File: src/rtl/alu_arbiter.sv
// alu_arbiter: shares one multi-cycle ALU between two requesters.
//
// Flow: IDLE -> EXEC -> RESP -> IDLE, with one operation in flight at a time.
//  - IDLE: round-robin grant of one valid requester. reqN_ready is
//    combinational and the handshake is valid & ready in the same cycle.
//  - EXEC: alu_en high; control and operands come from registers captured at
//    the handshake. The state ends on the first cycle with alu_done high.
//  - RESP: a one-cycle rspN_valid pulse goes to the granted requester.
//    There is no backpressure.
// Illegal ops (4'b1010..4'b1111) skip EXEC and respond with err=1 and zero
// data. alu_en is low in IDLE and RESP, so there are always at least two
// en-low cycles between ALU operations.
//
// Optional feature (macro ALU_ARB_TIMEOUT_EN): abort EXEC after
// TIMEOUT_CYCLES cycles without alu_done. The response then has err=1 and
// all data zero. With the macro undefined, EXEC waits for alu_done
// indefinitely.
//
// Ports:
//   clk, rst                  clock; asynchronous active-high reset
//   reqN_valid/_ready         request handshake (N = 0, 1)
//   reqN_op/_a/_b             4-bit ALU control code and 32-bit operands
//   rspN_valid                one-cycle response pulse
//   rspN_result/_hi/_lo       response data, held between pulses
//   rspN_overflow/_zero/_err  response flags, held between pulses
//   alu_en                    high for the whole EXEC state
//   alu_control/_srcA/_srcB   registered op and operands to the ALU
//   alu_result, hi, lo        ALU results, captured on alu_done
//   overflow, alu_zero        ALU flags, captured on alu_done
//   alu_done                  ALU completion; ignored outside EXEC
module alu_arbiter #(
  parameter int unsigned TIMEOUT_CYCLES = 64
) (
  input  logic        clk,
  input  logic        rst,
  // requester 0
  input  logic        req0_valid,
  output logic        req0_ready,
  input  logic [3:0]  req0_op,
  input  logic [31:0] req0_a,
  input  logic [31:0] req0_b,
  // requester 1
  input  logic        req1_valid,
  output logic        req1_ready,
  input  logic [3:0]  req1_op,
  input  logic [31:0] req1_a,
  input  logic [31:0] req1_b,
  // response 0
  output logic        rsp0_valid,
  output logic [31:0] rsp0_result,
  output logic [31:0] rsp0_hi,
  output logic [31:0] rsp0_lo,
  output logic        rsp0_overflow,
  output logic        rsp0_zero,
  output logic        rsp0_err,
  // response 1
  output logic        rsp1_valid,
  output logic [31:0] rsp1_result,
  output logic [31:0] rsp1_hi,
  output logic [31:0] rsp1_lo,
  output logic        rsp1_overflow,
  output logic        rsp1_zero,
  output logic        rsp1_err,
  // ALU side
  output logic        alu_en,
  output logic [3:0]  alu_control,
  output logic [31:0] alu_srcA,
  output logic [31:0] alu_srcB,
  input  logic [31:0] alu_result,
  input  logic [31:0] hi,
  input  logic [31:0] lo,
  input  logic        overflow,
  input  logic        alu_done,
  input  logic        alu_zero
);

  localparam logic [1:0] IDLE = 2'd0;
  localparam logic [1:0] EXEC = 2'd1;
  localparam logic [1:0] RESP = 2'd2;

  localparam logic [3:0] OP_LAST_LEGAL = 4'b1001;

  // ---------------------------------------------------------------------------
  // State
  // ---------------------------------------------------------------------------
  logic [1:0]  state_q, state_d;
  logic        prio_q, prio_d;   // requester that wins a tie
  logic [3:0]  op_q;
  logic [31:0] a_q, b_q;
  logic        id_q;             // requester owning the operation in flight

  // ---------------------------------------------------------------------------
  // Arbitration
  // ---------------------------------------------------------------------------
  logic        gnt_any;
  logic        gnt_id;
  logic        hs;
  logic [3:0]  sel_op;
  logic [31:0] sel_a, sel_b;
  logic        sel_legal;

  always_comb begin
    gnt_any = req0_valid | req1_valid;
    if (req0_valid && req1_valid) begin
      gnt_id = prio_q;
    end else begin
      // Only req1 valid -> 1; only req0 valid (or none) -> 0.
      gnt_id = req1_valid;
    end
  end

  // ready is already qualified by valid, so ready high means a handshake.
  // rst is included so that every output reads 0 while reset is held.
  assign req0_ready = ~rst & (state_q == IDLE) & gnt_any & ~gnt_id;
  assign req1_ready = ~rst & (state_q == IDLE) & gnt_any &  gnt_id;
  assign hs         = req0_ready | req1_ready;

  assign sel_op    = gnt_id ? req1_op : req0_op;
  assign sel_a     = gnt_id ? req1_a  : req0_a;
  assign sel_b     = gnt_id ? req1_b  : req0_b;
  assign sel_legal = (sel_op <= OP_LAST_LEGAL);

  // ---------------------------------------------------------------------------
  // EXEC termination
  // ---------------------------------------------------------------------------
  logic exec_done;
  logic exec_tmo;

  assign exec_done = (state_q == EXEC) & alu_done;

`ifdef ALU_ARB_TIMEOUT_EN
  localparam int unsigned TmoW = (TIMEOUT_CYCLES > 1) ? $clog2(TIMEOUT_CYCLES) : 1;
  localparam logic [TmoW-1:0] TmoLast = TmoW'(TIMEOUT_CYCLES - 1);

  // Counts completed EXEC cycles. It is zero on entry, so reaching TmoLast
  // without alu_done means TIMEOUT_CYCLES cycles have been spent in EXEC.
  logic [TmoW-1:0] tmo_cnt_q;

  always_ff @(posedge clk or posedge rst) begin
    if (rst) begin
      tmo_cnt_q <= '0;
    end else if (state_q != EXEC) begin
      tmo_cnt_q <= '0;
    end else begin
      tmo_cnt_q <= tmo_cnt_q + 1'b1;
    end
  end

  assign exec_tmo = (state_q == EXEC) & ~alu_done & (tmo_cnt_q == TmoLast);
`else
  assign exec_tmo = 1'b0;
`endif

  // ---------------------------------------------------------------------------
  // Response source selection
  // ---------------------------------------------------------------------------
  // A response is produced on the cycle that enters RESP. For an illegal op
  // that is the handshake cycle itself, so the owner comes from the live
  // grant rather than from id_q.
  logic        deliver;
  logic        dlv_id;
  logic [31:0] dlv_result, dlv_hi, dlv_lo;
  logic        dlv_ovf, dlv_zero, dlv_err;

  always_comb begin
    deliver    = 1'b0;
    dlv_id     = id_q;
    dlv_result = '0;
    dlv_hi     = '0;
    dlv_lo     = '0;
    dlv_ovf    = 1'b0;
    dlv_zero   = 1'b0;
    dlv_err    = 1'b0;
    if (hs && !sel_legal) begin
      deliver = 1'b1;
      dlv_id  = gnt_id;
      dlv_err = 1'b1;
    end else if (exec_done) begin
      deliver    = 1'b1;
      dlv_result = alu_result;
      dlv_hi     = hi;
      dlv_lo     = lo;
      dlv_ovf    = overflow;
      dlv_zero   = alu_zero;
    end else if (exec_tmo) begin
      deliver = 1'b1;
      dlv_err = 1'b1;
    end
  end

  // ---------------------------------------------------------------------------
  // Next state
  // ---------------------------------------------------------------------------
  always_comb begin
    state_d = state_q;
    prio_d  = prio_q;
    case (state_q)
      IDLE: begin
        if (hs) begin
          state_d = sel_legal ? EXEC : RESP;
          prio_d  = ~gnt_id;
        end
      end
      EXEC: begin
        if (exec_done || exec_tmo) begin
          state_d = RESP;
        end
      end
      RESP:    state_d = IDLE;
      default: state_d = IDLE;
    endcase
  end

  always_ff @(posedge clk or posedge rst) begin
    if (rst) begin
      state_q <= IDLE;
      prio_q  <= 1'b0;
    end else begin
      state_q <= state_d;
      prio_q  <= prio_d;
    end
  end

  // The request is captured once; the requester inputs are not looked at
  // again until the FSM is back in IDLE.
  always_ff @(posedge clk or posedge rst) begin
    if (rst) begin
      op_q <= '0;
      a_q  <= '0;
      b_q  <= '0;
      id_q <= 1'b0;
    end else if (hs) begin
      op_q <= sel_op;
      a_q  <= sel_a;
      b_q  <= sel_b;
      id_q <= gnt_id;
    end
  end

  // ---------------------------------------------------------------------------
  // ALU drive
  // ---------------------------------------------------------------------------
  assign alu_en      = (state_q == EXEC);
  assign alu_control = op_q;
  assign alu_srcA    = a_q;
  assign alu_srcB    = b_q;

  // ---------------------------------------------------------------------------
  // Response registers
  // ---------------------------------------------------------------------------
  // Each requester has its own data registers, so a requester keeps its last
  // response while the other one is being served.
  always_ff @(posedge clk or posedge rst) begin
    if (rst) begin
      rsp0_valid    <= 1'b0;
      rsp0_result   <= '0;
      rsp0_hi       <= '0;
      rsp0_lo       <= '0;
      rsp0_overflow <= 1'b0;
      rsp0_zero     <= 1'b0;
      rsp0_err      <= 1'b0;
    end else begin
      rsp0_valid <= deliver & ~dlv_id;
      if (deliver && !dlv_id) begin
        rsp0_result   <= dlv_result;
        rsp0_hi       <= dlv_hi;
        rsp0_lo       <= dlv_lo;
        rsp0_overflow <= dlv_ovf;
        rsp0_zero     <= dlv_zero;
        rsp0_err      <= dlv_err;
      end
    end
  end

  always_ff @(posedge clk or posedge rst) begin
    if (rst) begin
      rsp1_valid    <= 1'b0;
      rsp1_result   <= '0;
      rsp1_hi       <= '0;
      rsp1_lo       <= '0;
      rsp1_overflow <= 1'b0;
      rsp1_zero     <= 1'b0;
      rsp1_err      <= 1'b0;
    end else begin
      rsp1_valid <= deliver & dlv_id;
      if (deliver && dlv_id) begin
        rsp1_result   <= dlv_result;
        rsp1_hi       <= dlv_hi;
        rsp1_lo       <= dlv_lo;
        rsp1_overflow <= dlv_ovf;
        rsp1_zero     <= dlv_zero;
        rsp1_err      <= dlv_err;
      end
    end
  end

  // ---------------------------------------------------------------------------
  // Invariants
  // ---------------------------------------------------------------------------
  a_one_ready : assert property (@(posedge clk) disable iff (rst)
    !(req0_ready && req1_ready));
  a_one_rsp : assert property (@(posedge clk) disable iff (rst)
    !(rsp0_valid && rsp1_valid));
  a_rsp_in_resp : assert property (@(posedge clk) disable iff (rst)
    (rsp0_valid || rsp1_valid) |-> (state_q == RESP));

endmodule

File: config.mk
export PLATFORM = asap7
export DESIGN_NAME = alu_arbiter
export DESIGN_NICKNAME = d
export VERILOG_FILES = /design/src/rtl/alu_arbiter.sv
export SDC_FILE = /design/constraint.sdc
export NUM_CORES = 1
export LEC_CHECK = 0
export ABC_CLOCK_PERIOD_IN_PS = 2160
export BUFFER_PORTS_ARGS = -buffer_cell BUFx2_ASAP7_75t_R
export CAP_MARGIN = 20
export CORE_MARGIN = 1
export CORE_UTILIZATION = 51
export CORNER = WC
export DETAILED_ROUTE_END_ITERATION = 10
export PLACE_DENSITY = 0.82
export SETUP_SLACK_MARGIN = 10.0
export SLEW_MARGIN = 20
export SYNTH_ARGS = -nofsm -noshare
export SYNTH_HDL_FRONTEND = slang
export SYNTH_SLANG_ARGS = --single-unit
export TNS_END_PERCENT = 20
File: constraint.sdc
# times in ps, capacitances in fF
create_clock -name clk -period 2160 [get_ports clk]
set_clock_uncertainty 10 [all_clocks]
set_input_delay 432 -clock clk [delete_from_list [all_inputs] [get_ports clk]]
set_output_delay 432 -clock clk [all_outputs]
set_load 0.5 [all_outputs]
File: asap7_excerpts/config.mk
# From asap7/config.mk (excerpt)
# A value set with ?= is a default, which the design's own settings replace.
export DONT_USE_CELLS          = *x1p*_ASAP7* *xp*_ASAP7*
export DONT_USE_CELLS          += SDF* ICG*
export IO_PLACER_H             ?= M4
export IO_PLACER_V             ?= M5
export PLACE_DENSITY ?= 0.60
export MIN_ROUTING_LAYER       ?= M2
export MIN_CLK_ROUTING_LAYER   ?= M4
export MAX_ROUTING_LAYER       ?= M7
File: asap7_excerpts/tech.lef
# From asap7/lef/asap7_tech_1x_201209.lef (excerpt)
LAYER M1
  TYPE ROUTING ;
  DIRECTION VERTICAL ;
  PITCH 0.036 ;
  WIDTH 0.018 ;
END M1
LAYER M2
  TYPE ROUTING ;
  DIRECTION HORIZONTAL ;
  WIDTH 0.018 ;
  PITCH 0.045 0.036 ;
END M2
LAYER M3
  TYPE ROUTING ;
  DIRECTION VERTICAL ;
  PITCH 0.036 ;
  WIDTH 0.018 ;
END M3
LAYER M4
  TYPE ROUTING ;
  DIRECTION HORIZONTAL ;
  PITCH 0.048 ;
  WIDTH 0.024 ;
END M4
LAYER M5
  TYPE ROUTING ;
  DIRECTION VERTICAL ;
  PITCH 0.048 ;
  WIDTH 0.024 ;
END M5
LAYER M6
  TYPE ROUTING ;
  DIRECTION HORIZONTAL ;
  PITCH 0.064 ;
  WIDTH 0.032 ;
END M6
LAYER M7
  TYPE ROUTING ;
  DIRECTION VERTICAL ;
  PITCH 0.064 ;
  WIDTH 0.032 ;
  TYPE ROUTING ;
  DIRECTION VERTICAL ;
END M7
# From asap7/lef/asap7sc7p5t_28_R_1x_220121a.lef (excerpt)
SITE asap7sc7p5t
  CLASS CORE ;
  SIZE 0.054 BY 0.270 ;
END asap7sc7p5t
File: asap7_excerpts/setRC.tcl
# From asap7/setRC.tcl (excerpt)
# kohm/um and fF/um, for estimates until the routed wires are extracted.
set_layer_rc -layer M2 -resistance 4.62311E-02 -capacitance 1.84542E-01
set_layer_rc -layer M3 -resistance 3.63251E-02 -capacitance 1.53955E-01
set_layer_rc -layer M4 -resistance 2.03083E-02 -capacitance 1.89434E-01
set_layer_rc -layer M5 -resistance 1.93005E-02 -capacitance 1.71593E-01
set_layer_rc -layer M6 -resistance 1.18619E-02 -capacitance 1.76146E-01
set_layer_rc -layer M7 -resistance 1.25311E-02 -capacitance 1.47030E-01
set_wire_rc -signal -resistance 3.23151E-02 -capacitance 1.73323E-01
set_wire_rc -clock -resistance 5.13971E-02 -capacitance 1.44549E-01
File: asap7_excerpts/cells.lib
/* Excerpt of the cell library that the flow read, with its values unchanged. It holds, for a
   selection of cell families, the type with the most total area after synthesis of the first run.
   Some cells of the worst setup path after layout of the first run are included. Delay tables are
   given for some arcs of that path, cut to the rows and columns near its slews and loads. Units and
   nominal conditions, the same in each file, are given once. Everything else is left out. */
/* asap7/lib/NLDM/asap7sc7p5t_AO_RVT_SS_nldm_211120.lib.gz */
library (asap7sc7p5t_AO_RVT_SS_nldm_211120) {
  delay_model : table_lookup;
  capacitive_load_unit (1,ff);
  leakage_power_unit : "1pW";
  time_unit : "1ps";
  voltage_unit : "1V";
  nom_temperature : 100;
  nom_voltage : 0.63;
  operating_conditions (PVT_0P63V_100C) {
    process : 1;
    temperature : 100;
    voltage : 0.63;
  }
  cell (AO32x1_ASAP7_75t_R) {
    area : 0.11664;
    leakage_power () {
      value : 1602.66;
    }
    pin (Y) {
      direction : output;
      function : "(A1 * A2 * A3) + (B1 * B2)";
    }
    pin (A1) {
      direction : input;
      capacitance : 0.466978;
    }
    pin (A2) {
      direction : input;
      capacitance : 0.382854;
    }
    pin (A3) {
      direction : input;
      capacitance : 0.431154;
    }
    pin (B1) {
      direction : input;
      capacitance : 0.415392;
    }
    pin (B2) {
      direction : input;
      capacitance : 0.373094;
    }
  }
}
/* asap7/lib/NLDM/asap7sc7p5t_INVBUF_RVT_SS_nldm_220122.lib.gz */
library (asap7sc7p5t_INVBUF_RVT_SS_nldm_211120) {
  lu_table_template (delay_template_7x7_x1) {
    variable_1 : input_net_transition;
    variable_2 : total_output_net_capacitance;
  }
  cell (BUFx2_ASAP7_75t_R) {
    area : 0.0729;
    leakage_power () {
      value : 1885.9;
    }
    pin (Y) {
      direction : output;
      function : "A";
      timing () {
        related_pin : "A";
        timing_sense : positive_unate;
        timing_type : combinational;
        cell_rise (delay_template_7x7_x1) {
          index_1 ("5, 10, 20, 40, 80, 160, 320");
          index_2 ("1.44, 2.88, 5.76, 11.52, 23.04");
          values ( \
            "24.4071, 29.7048, 39.3654, 58.0474, 95.0163", \
            "26.3042, 31.6256, 41.1868, 59.9505, 96.839", \
            "29.897, 35.1704, 44.8399, 63.53, 100.531", \
            "36.702, 41.9959, 51.6744, 70.2806, 107.291", \
            "46.8935, 52.3365, 62.1418, 80.8792, 117.768", \
            "60.9308, 66.7068, 76.5867, 95.437, 132.318", \
            "79.8397, 86.3696, 96.8407, 115.442, 152.355" \
          );
        }
        cell_fall (delay_template_7x7_x1) {
          index_1 ("40, 80");
          index_2 ("1.44, 2.88");
          values ( \
            "39.9892, 44.6455", \
            "51.0861, 56.051" \
          );
        }
      }
    }
    pin (A) {
      direction : input;
      capacitance : 0.5065;
    }
  }
  cell (INVx1_ASAP7_75t_R) {
    area : 0.04374;
    leakage_power () {
      value : 707.158;
    }
    pin (Y) {
      direction : output;
      function : "!A";
    }
    pin (A) {
      direction : input;
      capacitance : 0.578766;
    }
  }
}
/* asap7/lib/NLDM/asap7sc7p5t_SEQ_RVT_SS_nldm_220123.lib */
library (asap7sc7p5t_SEQ_RVT_SS_nldm_220123) {
  cell (DFFASRHQNx1_ASAP7_75t_R) {
    area : 0.37908;
    leakage_power () {
      value : 4004.39;
    }
    pin (QN) {
      direction : output;
      function : "IQN";
    }
    pin (CLK) {
      direction : input;
      capacitance : 0.433982;
    }
    pin (D) {
      direction : input;
      capacitance : 0.527811;
    }
    pin (RESETN) {
      direction : input;
      capacitance : 0.704025;
    }
    pin (SETN) {
      direction : input;
      capacitance : 1.02641;
    }
    ff (IQN,IQNN) {
      clear : "!SETN";
      clocked_on : "CLK";
      next_state : "!D";
      preset : "!RESETN";
    }
  }
}
/* asap7/lib/NLDM/asap7sc7p5t_SIMPLE_RVT_SS_nldm_211120.lib.gz */
library (asap7sc7p5t_SIMPLE_RVT_SS_nldm_211120) {
  lu_table_template (delay_template_7x7_x1) {
    variable_1 : input_net_transition;
    variable_2 : total_output_net_capacitance;
  }
  cell (AND3x1_ASAP7_75t_R) {
    area : 0.08748;
    leakage_power () {
      value : 1507.8;
    }
    pin (Y) {
      direction : output;
      function : "(A * B * C)";
    }
    pin (A) {
      direction : input;
      capacitance : 0.548668;
    }
    pin (B) {
      direction : input;
      capacitance : 0.511133;
    }
    pin (C) {
      direction : input;
      capacitance : 0.510343;
    }
  }
  cell (NAND2x1_ASAP7_75t_R) {
    area : 0.08748;
    pin (Y) {
      direction : output;
      function : "(!A) + (!B)";
      timing () {
        related_pin : "B";
        timing_sense : negative_unate;
        timing_type : combinational;
        cell_rise (delay_template_7x7_x1) {
          index_1 ("10, 20, 40");
          index_2 ("5.76, 11.52");
          values ( \
            "46.9443, 83.8282", \
            "50.5575, 87.4359", \
            "57.8283, 94.6082" \
          );
        }
      }
    }
    pin (A) {
      direction : input;
      capacitance : 0.924899;
    }
    pin (B) {
      direction : input;
      capacitance : 0.924444;
    }
  }
  cell (NAND2x2_ASAP7_75t_R) {
    area : 0.1458;
    pin (Y) {
      direction : output;
      function : "(!A) + (!B)";
      timing () {
        related_pin : "B";
        timing_sense : negative_unate;
        timing_type : combinational;
        cell_fall (delay_template_7x7_x1) {
          index_1 ("10, 20, 40");
          index_2 ("2.88, 5.76");
          values ( \
            "14.2181, 20.6181", \
            "17.4987, 23.9014", \
            "22.8616, 30.7435" \
          );
        }
      }
    }
    pin (A) {
      direction : input;
      capacitance : 1.79122;
    }
    pin (B) {
      direction : input;
      capacitance : 1.91095;
    }
  }
  cell (NOR2x1_ASAP7_75t_R) {
    area : 0.08748;
    pin (Y) {
      direction : output;
      function : "(!A * !B)";
      timing () {
        related_pin : "A";
        timing_sense : negative_unate;
        timing_type : combinational;
        cell_fall (delay_template_7x7_x1) {
          index_1 ("40, 80, 160, 320");
          index_2 ("1.44, 2.88");
          values ( \
            "28.3449, 35.9602", \
            "38.8807, 49.1963", \
            "54.0087, 68.5181", \
            "75.7201, 95.4401" \
          );
        }
      }
    }
    pin (A) {
      direction : input;
      capacitance : 0.940205;
    }
    pin (B) {
      direction : input;
      capacitance : 0.955654;
    }
  }
}
# ---- Word level (Yosys, flattened, before mapping)
# Index checks and enable logic that the tools add are counted.
dict set report classes {
  n_lt_le_gt_ge 1
  mul 0
  n_mux 22
  n_shift 0
  n_eq_ne 3
  addsub 0
  div_mod_pow 0
  n_bitwise 12
  n_reduce_logical 9
}
# cell n
set op_table {}
lappend op_table {{$mux W32} 8}
lappend op_table {{$mux W1} 9}
lappend op_table {{$and A1 B1 Y1} 7}
lappend op_table {{$mux W2} 3}
lappend op_table {{$le A4 B4 Y1 const B} 1}
lappend op_table {{$logic_and A1 B1 Y1} 4}
lappend op_table {{$mux W4} 1}
lappend op_table {{$pmux W2 S2} 1}
lappend op_table {{$reduce_and A2 Y1} 2}
lappend op_table {{$not A1 Y1} 3}
lappend op_table {{$eq A2 B1 Y1 const B} 1}
lappend op_table {{$logic_not A1 Y1} 2}
lappend op_table {{$logic_not A2 Y1} 1}
lappend op_table {{$ne A2 B1 Y1 const B} 1}
lappend op_table {{$ne A2 B2 Y1 const B} 1}
lappend op_table {{$or A1 B1 Y1} 2}
dict set report word_totals {
  input_bits 239
  reg_bits 272
  latchBits 0
  mem_bits_rw 0
  word_cells 67
  memories 0
  out_inout_bits 271
  mem_bits_ro 0
}

# ---- Longest topological paths before layout
# Gate-level depths: netlist of the first run.
dict set report depth {
  ltp_word 9
  depth_mapped 9
  mapped_depth_nobuf 5
}

# ---- Least setup slack after synthesis of the first run
# OpenSTA, ideal clock, no wires.
dict set report synth_path {
  path_kind {input to output}
  start {in req1_valid}
  end {out req1_ready}
  setup_slack_ps 1065.9
  n_path_buf 3
  t_required_ps 1718.0
  cell_stages 6
  arrival_ps 652.1
  cell_sequence {BUFx6f -> NOR2x2 -> OR3x1 -> NOR2x1 -> BUFx2 -> BUFx3}
}
dict set report synth_between {
  elab_chain_cells 3
  word_cells_on_any_way 5
  classes_between {mux: 1; bitwise: 3; reduce/logical: 1}
}
# item line
set synth_lines {}
lappend synth_lines {{from (decl)} 43} ;# input logic req1_valid,
lappend synth_lines {{$or A1 B1 Y1 or $logic_and A1 B1 Y1 (tied branches)} {103, 104}}
lappend synth_lines {{$and A1 B1 Y1 or $mux W1 (tied branches)} {115, 104}}
lappend synth_lines {{$and A1 B1 Y1 *} 115} ;# assign req1_ready = ~rst & (state_q == IDLE) & gnt_any & gnt_id;
lappend synth_lines {{to (decl)} 44} ;# output logic req1_ready,
# Mark *: on every way between the ends. The rest lies on a longest branch, timed or not.

# ---- Worst setup path in the final report of the first run
dict set report layout_path {
  start {in req0_valid}
  end {out req1_ready}
}
dict set report layout_between {
  elab_chain_cells 3
  word_cells_on_any_way 5
  classes_between {mux: 1; bitwise: 3; reduce/logical: 1}
}
# item line
set layout_lines {}
lappend layout_lines {{from (decl)} 37} ;# input logic req0_valid,
lappend layout_lines {{$or A1 B1 Y1 or $logic_and A1 B1 Y1 (tied branches)} {103, 104}}
lappend layout_lines {{$and A1 B1 Y1 or $mux W1 (tied branches)} {115, 104}}
lappend layout_lines {{$and A1 B1 Y1 *} 115}
# Marks and branches as above.

# ---- The excerpt's cells in the synthesized netlist of the first run
# lib_cell n total_area_um2
set synth_cells_by_type {}
lappend synth_cells_by_type {DFFASRHQNx1 272 103.110}
lappend synth_cells_by_type {AO32x1 197 22.978}
lappend synth_cells_by_type {BUFx2 275 20.048}
lappend synth_cells_by_type {INVx1 274 11.985}
lappend synth_cells_by_type {AND3x1 69 6.036}
lappend synth_cells_by_type {NAND2x1 5 0.437}
lappend synth_cells_by_type {NAND2x2 2 0.292}
lappend synth_cells_by_type {NOR2x1 3 0.262}
lappend synth_cells_by_type {{other types (16)} 106 13.997}
lappend synth_cells_by_type {{all cells} 1203 179.144}

# ---- Worst setup path after layout of the first run, arc by arc
# Extracted parasitics: loads include the wires, and delays are computed at the effective capacitance, not at the whole load.
dict set report layout_launch {
  path_kind {input to output}
  port_arrival_ps 432.0
}
# lib_cell pins edges input_wire_delay_ps in_slew_ps fanout output_load_fF cell_delay_ps
set layout_path_arcs {}
lappend layout_path_arcs {BUFx2 A->Y rise->rise 0.1 0.4 2 3.96 31.5}
lappend layout_path_arcs {NAND2x2 B->Y rise->fall 0.3 34.9 6 4.75 26.2}
lappend layout_path_arcs {NAND2x1 B->Y fall->rise 0.3 35.9 9 6.57 61.2}
lappend layout_path_arcs {BUFx2 A->Y rise->rise 1.1 109.0 24 17.23 100.3}
lappend layout_path_arcs {NOR2x1 A->Y rise->fall 8.9 140.3 2 1.45 50.3}
lappend layout_path_arcs {BUFx2 A->Y fall->fall 0.2 49.8 1 0.81 40.6}
dict set report layout_path_end {
  arrival_ps 753.1
  t_required_ps 1718.0
  setup_slack_ps 964.9
}

==> impl_metrics.yaml, run 1 <==
worst_setup_path:
  path_delay_family: "buffers and inverters"
  cpMaxStageDelayCell: "BUFx2"
  crit_path_start: "req0_valid"
  critPathRequiredTime_ps: 1718
  cp-end-kind: "output pin"
  cp_cell_sequence: "BUFx2 > NAND2x2 > NAND2x1 > BUFx2 > NOR2x1 > BUFx2"
  r2r-start: "state_q[1]"
  reg2reg_slack_ps: 1399
  max_stage_delay_ps: 100
  crit_fanout: 24
  path_common_cell: "BUFx2"
  worstSetupStartpointType: "primary input"
  arrival_ps: 753
  path_class: "primary input to output pin"
  path_buf_inv: 3
final_layout:
  fin_nets: 1994
  final_util_pct: 64.2
  areaGrowthSynthToFinish_pct: 24.8
  layout-drive-gt1-share_pct: 34.3
  n_antenna_cell: 0
  fin_cells: 1915
  postLayoutCellArea_um2: 224
  fill_cells: 1668
floorplan:
  core-area_um2: 348
  io_pins: 510
  die-area_um2: 430
  rows: 69
  fp.dieW_um: 20.7
  die_h_um: 20.7
  start_util_pct: 51.5
cts:
  h-tree-depth: 2
  cts_hold_buffers: 0
  clk_path_buf_depth: 3
  cts_tree: "built"
  cts_root_buf: "BUFx4"
  clk_latency_ps: 136
  cts_sinks: 272
  cts.reportedPaths.clkPinSlew_ps: 21
  cts_resized: 0
  post-cts-setup-buffer-count: 0
  numCtsBuffers: 34
yosys:
  synth_top_area_cell: "DFFASRHQNx1"
  synth.most_common_cell: "BUFx2"
  ys_seq_area_share_pct: 57.6
  synthArstFlopShare_pct: 100
  synth.top_cells.by_count: "275 x BUFx2, 274 x INVx1, 272 x DFFASRHQNx1, 197 x AO32x1, 69 x AND3x1"
  synth_ff_type: "DFFASRHQNx1"
  synthAdderAreaFrac_pct: 0
  synthesis.area_um2: 179
  synth.ff_latch_count: 272
  synth_compound_area_share_pct: 19.1
  yosys-top-cells-area: "DFFASRHQNx1 58%, AO32x1 13%, BUFx2 11%, INVx1 6.7%, AO221x1 5.3%"
  ys_types: 24
  synth_xor_area_share_pct: 0
  postSynthCellCount: 1203
  yosys.area_share.simple_pct: 4.53
  synth_comb_area_leader: "compound AO/OA/AOI/OAI gates"
  yosysWarnings: 1
  syn_avg_cell_area_um2: 0.149
  yosysTopAreaCellShare_pct: 57.6
timing:
  worst_pin_slew_ps: 254
  max-slew-margin-rel_pct: 20.5
  setup_viol: 0
  slew_violations: 0
  max_freq_mhz: 837
  period_share_pct: 55.3
  hold_viol: 0
  rsz0062_at_grt: "false"
  setup_ws_ps: 965
  period_minus_slack_ps: 1195
  setup_tns_ps: 0
power_and_ir_drop:
  p_leak_nw: 2020
  cellPowerDensity_nw_per_um2: 2080
  ir_drop_v: 0.000659
global_route:
  grt_util_m3_pct: 24.6
  grt_util_m4_pct: 6.83
  grt_max_degree: 116
  track_usage_pct: 12.9
  use_m2_pct: 27.2
  grt_overflow_total: 0
  grt_busiest_layer: "M2"
  grt_pass1_vias: 12800
  grt_pass1_wl_um: 7080
min_path:
  hp-class: "register to register"
  hp-start: "rsp1_err"
outcome:
  status: "finished clean"
route:
  drc: 0
  dr.pass1.iters: 5
  postRouteAntennaNets: 0
  routed_wl_um: 4790
  wl_per_cell_um: 2.50
  post_drt_via_cell_ratio: 7.46
  drt_iter0_markers: 612
  vias: 14300
place:
  place_ws_ps: 978
  dpl.hpwl_um: 3370
  dpl_cell_area_um2: 212
  dp.cells: 1845
  port_buffers: 509
  gp_congestion: 0.598
flow_run:
  maxCapViolCount: 0
## cells by family after synthesis
group                  after synthesis
other                                1
AND/OR/NAND/NOR                     87
AO/OA/AOI/OAI                      278
buffers and inverters              565
flip-flops                         272
## through the flow
stage	hold slack, ps	total power [W]
after CTS	74.3	0.000459
after floorplan	69.9	0.000329
after detailed placement	73.8	0.000366
after global placement	73.7	0.000363
after global routing	80.8	0.000480
final	75.1	0.000465
## routing by layer
metal / vias up / routed length, µm
M1: 4770 / -
M2: 7462 / 1320
M3: 1680 / 2200
M4: 374 / 918
M5: 4 / 348
M6: 0 / 0
M7: - / 0
## flip-flops by register name, indices dropped and copies added (netlist names), 2 cells and up
name         cells
alu_control      4
alu_srcB        32
state_q          2
rsp1_lo         32
rsp1_hi         32
rsp0_hi         32
rsp1_result     32
rsp0_result     32
alu_srcA        32
rsp0_lo         32
## placed cells by master, fill, tap and decap left out, types with 3 or more instances in the layout
cell	instances
OA21x2	5
AND2x2	3
BUFx10	3
AO21x1	5
BUFx16f	8
BUFx8	35
BUFx4	5
NOR2x1	3
AND3x1	69
AO221x1	65
TIEHIx1	272
DFFASRHQNx1	272
INVx1	272
BUFx5	8
BUFx2	528
AO32x1	197
NAND2x1	5
## power by group
group          leakage, nW  internal (W)  switching (W)
clock                  148     0.0000540      0.0000401
combinational         1290     0.0000906      0.0000903
sequential             584      0.000173      0.0000142
## path summary, 6_finish.rpt
check / depth (start not counted) / to
setup / recovery: 6 / req1_ready
hold / removal: 1 / rsp1_err
setup reg to reg: 9 / rsp0_lo[21]
hold reg to reg: 1 / rsp1_err
max in group asynchronous: 4 / rsp0_lo[27]
min in group asynchronous: 2 / alu_srcA[19]
## worst reg2reg max path, stage by stage, from the launching register on
cell,delay [ps]
DFFASRHQNx1,108
NAND2x1,56
NOR3x2,36
BUFx5,79
OA21x2,93
OAI21x1,102
BUFx2,93
BUFx10,56
BUFx6f,44
AO32x1,51
## layout make-up
| type | instances | area [µm²] | share of cell area (%) |
|---|---|---|---|
| tap | 138 | 4.02 | 1.80 |
| multi-input combinational | 365 | 42.3 | 18.9 |
| inverter | 274 | 12.1 | 5.40 |
| timing repair buffer | 536 | 42.0 | 18.8 |
| tie | 272 | 11.9 | 5.32 |
| clock inverter | 2 | 0.146 | 0.0652 |
| clock buffer | 56 | 8.06 | 3.61 |
| sequential | 272 | 103 | 46.1 |
(Power assumes the default switching activity.)
==> run 2, diff against run 1 <==
- ABC_CLOCK_PERIOD_IN_PS: 2160 -> 1020
- CORE_UTILIZATION: 51 -> 46
- PLACE_DENSITY: 0.82 -> 0.78
- clock period: 2160 -> 1020 ps (I/O delays scaled with it)
==> run 2 against run 1 <==
- via count down 0.89%
- clock power up 110%
- final area about the same
- routed wire length up 0.77%
- die area up 9.8%
- critical path depth down 2
- cell count up 0.42%
- critical endpoint is now req0_ready
- worst setup slack worse by 630 ps
- count of clock-buffer cells in the layout down 1
- hold slack better by 0.16 ps
- sequential cell count unchanged
==> impl_metrics.yaml, run 2 (synthesis gave the netlist of run 1 again) <==
outcome:
  status: "finished clean"
cts:
  cts_root_buf: "BUFx4"
  h-tree-depth: 2
  cts_resized: 0
  post-cts-setup-buffer-count: 0
  clk_latency_ps: 137
  cts.reportedPaths.clkPinSlew_ps: 21
  cts_sinks: 272
  clk_path_buf_depth: 3
  cts_tree: "built"
  cts_hold_buffers: 0
  numCtsBuffers: 35
global_route:
  track_usage_pct: 11.8
  grt_max_degree: 96
  grt_overflow_total: 0
  grt_pass1_wl_um: 7170
  grt_pass1_vias: 12600
final_layout:
  multi_input_area_um2: 42.3
  n_antenna_cell: 0
  final_cell_mix: "531 x BUFx2, 272 x INVx1, 272 x DFFASRHQNx1, 272 x TIEHIx1, 197 x AO32x1"
  fill_cells: 1854
  final_common_cell: "BUFx2"
  seq_area_um2: 103
  areaGrowthSynthToFinish_pct: 24.7
  layout-drive-gt1-share_pct: 34.4
  fin_nets: 1997
place:
  dpl.hpwl_um: 3400
  port_buffers: 509
  place_ws_ps: 341
  gp_congestion: 0.578
worst_setup_path:
  critPathRequiredTime_ps: 806
  arrival_ps: 468
  cp_cell_sequence: "NAND2x1 > NOR3x2 > AND2x2 > BUFx2"
  path_class: "register to output pin"
  cp-end-kind: "output pin"
  worstSetupStartpointType: "register"
  cpMaxStageDelayCell: "DFFASRHQNx1"
  max_stage_delay_ps: 108
  crit_fanout: 26
route:
  wl_m2_um: 1370
  drt_iter0_markers: 666
  vias: 14200
  postRouteAntennaNets: 0
  post_drt_via_cell_ratio: 7.37
  wl_m4_um: 1020
  wl_m3_um: 2140
  wl_per_cell_um: 2.51
  routed_wl_um: 4830
  drc: 0
  dr.pass1.iters: 5
flow_run:
  maxCapViolCount: 0
floorplan:
  core-area_um2: 382
  start_util_pct: 46.9
  die-area_um2: 472
  io_pins: 510
  fp.dieW_um: 21.7
  die_h_um: 21.7
  rows: 72
timing:
  period_minus_slack_ps: 682
  hold_viol: 0
  period_share_pct: 66.9
  setup_ws_ps: 338
  setup_tns_ps: 0
  slew_violations: 0
  max_freq_mhz: 1470
  rsz0062_at_grt: "false"
  worst_pin_slew_ps: 254
  max-slew-margin-rel_pct: 20.6
  setup_viol: 0
power_and_ir_drop:
  p_leak_nw: 2000
  cellPowerDensity_nw_per_um2: 4370
  ir_drop_v: 0.00112
min_path:
  hp-class: "register to register"
-- run 2: cell count changes in the layout (fill, tap and decap cells not counted), moves of 3 or more --
cell,previous run,this run
BUFx16f,8,2
BUFx12f,2,6
BUFx3,2,8
BUFx5,8,1
BUFx2,528,531
-- run 2: cell type report --
class | instances | share of cell area, %
sequential | 272 | 46.2
clock buffer | 55 | 3.53
timing repair buffer | 538 | 18.7
clock inverter | 3 | 0.0979
tie | 272 | 5.33
multi-input combinational | 365 | 18.9
inverter | 274 | 5.42
tap | 144 | 1.88
-- run 2: power breakdown --
group          switching [W]  leakage (nW)  internal [W]
Sequential         0.0000297           584      0.000367
Combinational       0.000192          1270      0.000189
Clock              0.0000843           145      0.000112
Total               0.000306          2000      0.000669
-- run 2: layer usage --
layer | vias up | GRT usage [%]
M5 | 6 | 4.33
M2 | 7337 | 25.4
M1 | 4775 | -
M6 | 6 | 0
M4 | 301 | 7.41
M3 | 1738 | 21.6
M7 | - | 0
-- run 2: worst max-delay path: cells and delay by family, from the launching register on --
| family | cells | cell delay (ps) |
|---|---|---|
| flip-flops | 1 | 108 |
| AND/OR/NAND/NOR | 3 | 188 |
| buffers and inverters | 1 | 30 |
-- run 2: worst paths after layout --
kind / from / endpoint / slack, ps / cells past startpoint
max reg2reg: id_q / rsp1_result[29] / 379 / 5
max: state_q[1] / req0_ready / 338 / 4
min in group asynchronous: rst / alu_srcA[0] / 82 / 2
min: rsp1_err / rsp1_err / 75 / 1
max in group asynchronous: rst / rsp0_hi[21] / 593 / 6
min reg2reg: rsp1_err / rsp1_err / 75 / 1
-- run 2: through the flow --
step	total power [W]	instance area (µm²)	std cells	hold WS (ps)	util, %
6_report	0.000977	223	1923	75.3	58.5
5_1_grt	0.00101	223	1923	72.4	58.5
4_1_cts	0.000970	220	1912	77.4	57.7
3_5_place_dp	0.000774	212	1854	77.5	55.5
3_3_place_gp	0.000769	212	1854	74.3	55.5
2_1_floorplan	0.000693	191	1474	69.9	-
==> run 3, diff against run 2 <==
- ABC_CLOCK_PERIOD_IN_PS: 1020 -> 570
- clock period: 1020 -> 570 ps (I/O delays scaled with it)
==> run 3 against run 2 <==
- utilization up 3.1 points
- sequential share of layout area shrank 2.4 points
- worst setup slack lost 310 ps
- routed wire length grew 6.8%
- count of clock-buffer cells in the layout rose by 2
- clock power grew 89%
- global-route usage rose by 0.87 points
- sequential cell count stayed put
- power up 82%
- critical endpoint unchanged
- largest cell class unchanged
- hold slack got worse by 59 ps
- final area is 5.4% higher
==> impl_metrics.yaml, run 3 (synthesis gave the netlist of run 1 again) <==
cts:
  cts.reportedPaths.clkPinSlew_ps: 23
  cts_tree: "built"
  cts_sinks: 272
  cts_resized: 0
  clk_latency_ps: 139
  h-tree-depth: 2
  clk_path_buf_depth: 3
  cts_root_buf: "BUFx4"
  numCtsBuffers: 34
global_route:
  grt_max_degree: 144
  grt_overflow_total: 0
  grt_pass1_wl_um: 7680
  track_usage_pct: 12.6
  grt_pass1_vias: 13700
worst_setup_path:
  critPathRequiredTime_ps: 446
  cpMaxStageDelayCell: "DFFASRHQNx1"
  crit_fanout: 6
  cp-end-kind: "output pin"
  cp_cell_sequence: "NAND2x1 > NOR3x2 > AND2x2 > BUFx2"
  path_delay_family: "simple AND/OR/NAND/NOR gates"
  arrival_ps: 413
  path_class: "register to output pin"
  max_stage_delay_ps: 107
  r2r-start: "state_q[0]"
  crit_path_start: "state_q[1]"
  path_buf_inv: 1
  worstSetupStartpointType: "register"
final_layout:
  final_util_pct: 61.6
  layout-drive-gt1-share_pct: 39.9
  areaGrowthSynthToFinish_pct: 31.4
  n_antenna_cell: 0
  final_common_cell: "BUFx2"
  postLayoutCellArea_um2: 235
  final_cell_mix: "692 x BUFx2, 272 x INVx1, 272 x DFFASRHQNx1, 272 x TIEHIx1, 197 x AO32x1"
  fin_nets: 2160
timing:
  period_minus_slack_ps: 537
  max-slew-margin-rel_pct: 1.19
  period_share_pct: 94.2
  setup_ws_ps: 33.1
  hold_viol: 0
  rsz0062_at_grt: "false"
  slew_violations: 0
  setup_tns_ps: 0
  setup_viol: 0
  max_freq_mhz: 1860
  worst_pin_slew_ps: 316
place:
  gp_congestion: 0.583
  dpl_cell_area_um2: 213
  dpl.hpwl_um: 3430
  place_ws_ps: 65.8
  port_buffers: 509
floorplan:
  rows: 72
  die_h_um: 21.7
  fp.dieW_um: 21.7
  start_util_pct: 46.9
  core-area_um2: 382
  io_pins: 510
  die-area_um2: 472
route:
  post_drt_via_cell_ratio: 7.25
  postRouteAntennaNets: 0
  drc: 0
  dr.pass1.iters: 5
  drt_iter0_markers: 679
  wl_per_cell_um: 2.47
  vias: 15100
  routed_wl_um: 5160
power_and_ir_drop:
  ir_drop_v: 0.00249
  cellPowerDensity_nw_per_um2: 7560
  p_leak_nw: 2150
min_path:
  hp-start: "req0_b[30]"
  hp-class: "primary input to register"
flow_run:
  maxCapViolCount: 0
outcome:
  status: "finished clean"
run 3: final timing paths:
path | endpoint | slack [ps] | cells past startpoint
setup / recovery | req0_ready | 33 | 4
max in group asynchronous | rsp1_lo[30] | 228 | 6
min in group asynchronous | alu_srcB[3] | 25 | 3
setup reg to reg | rsp0_lo[10] | 83 | 4
hold reg to reg | rsp1_err | 75 | 1
hold / removal | alu_srcB[30] | 16 | 3
run 3: layout make-up:
class,instances,area (µm²)
clock buffers,57,8.60
fillers,1662,147
inverters,274,12.2
multi-input cells,365,42.3
flip-flops and latches,272,103
well taps,144,4.20
tie cells,272,11.9
repair buffers,702,53.1
run 3: what timing repair did:
item                                   in CTS  in global routing
setup endpoints to repair                   0                  0
endpoints found under the hold margin     260                 31
hold buffers                              162                  3
setup buffers                               0                  0
run 3: worst reg2reg max path, stage delays in order, from the launching register on:
cell         delay [ps]
DFFASRHQNx1          98
INVx1                30
AND3x1               71
BUFx5                83
AO32x1              158
run 3: through the flow:
stage,std cells,hold slack (ps),total power (W)
final,2086,16.5,0.00178
after global routing,2086,4.13,0.00184
after CTS,2079,1.30,0.00177
after detailed placement,1860,75.2,0.00139
after global placement,1860,73.6,0.00138
after floorplan,1474,69.9,0.00124
run 3: power by group:
part	internal (W)	switching [W]
clock	0.000220	0.000152
combinational	0.000344	0.000351
sequential	0.000657	0.0000544
total	0.00122	0.000556
run 3: metal layers:
layer  track usage, %  part of all wire, %  vias to the layer above  wire length, µm
M1                  -                    -                     5101                -
M2               26.3                   27                     7736             1380
M3               24.4                   46                     1930             2400
M4               7.12                   20                      348             1050
M5               4.88                  6.4                        4              329
M6                  0                    0                        4                0
M7                  0                    0                        -                0
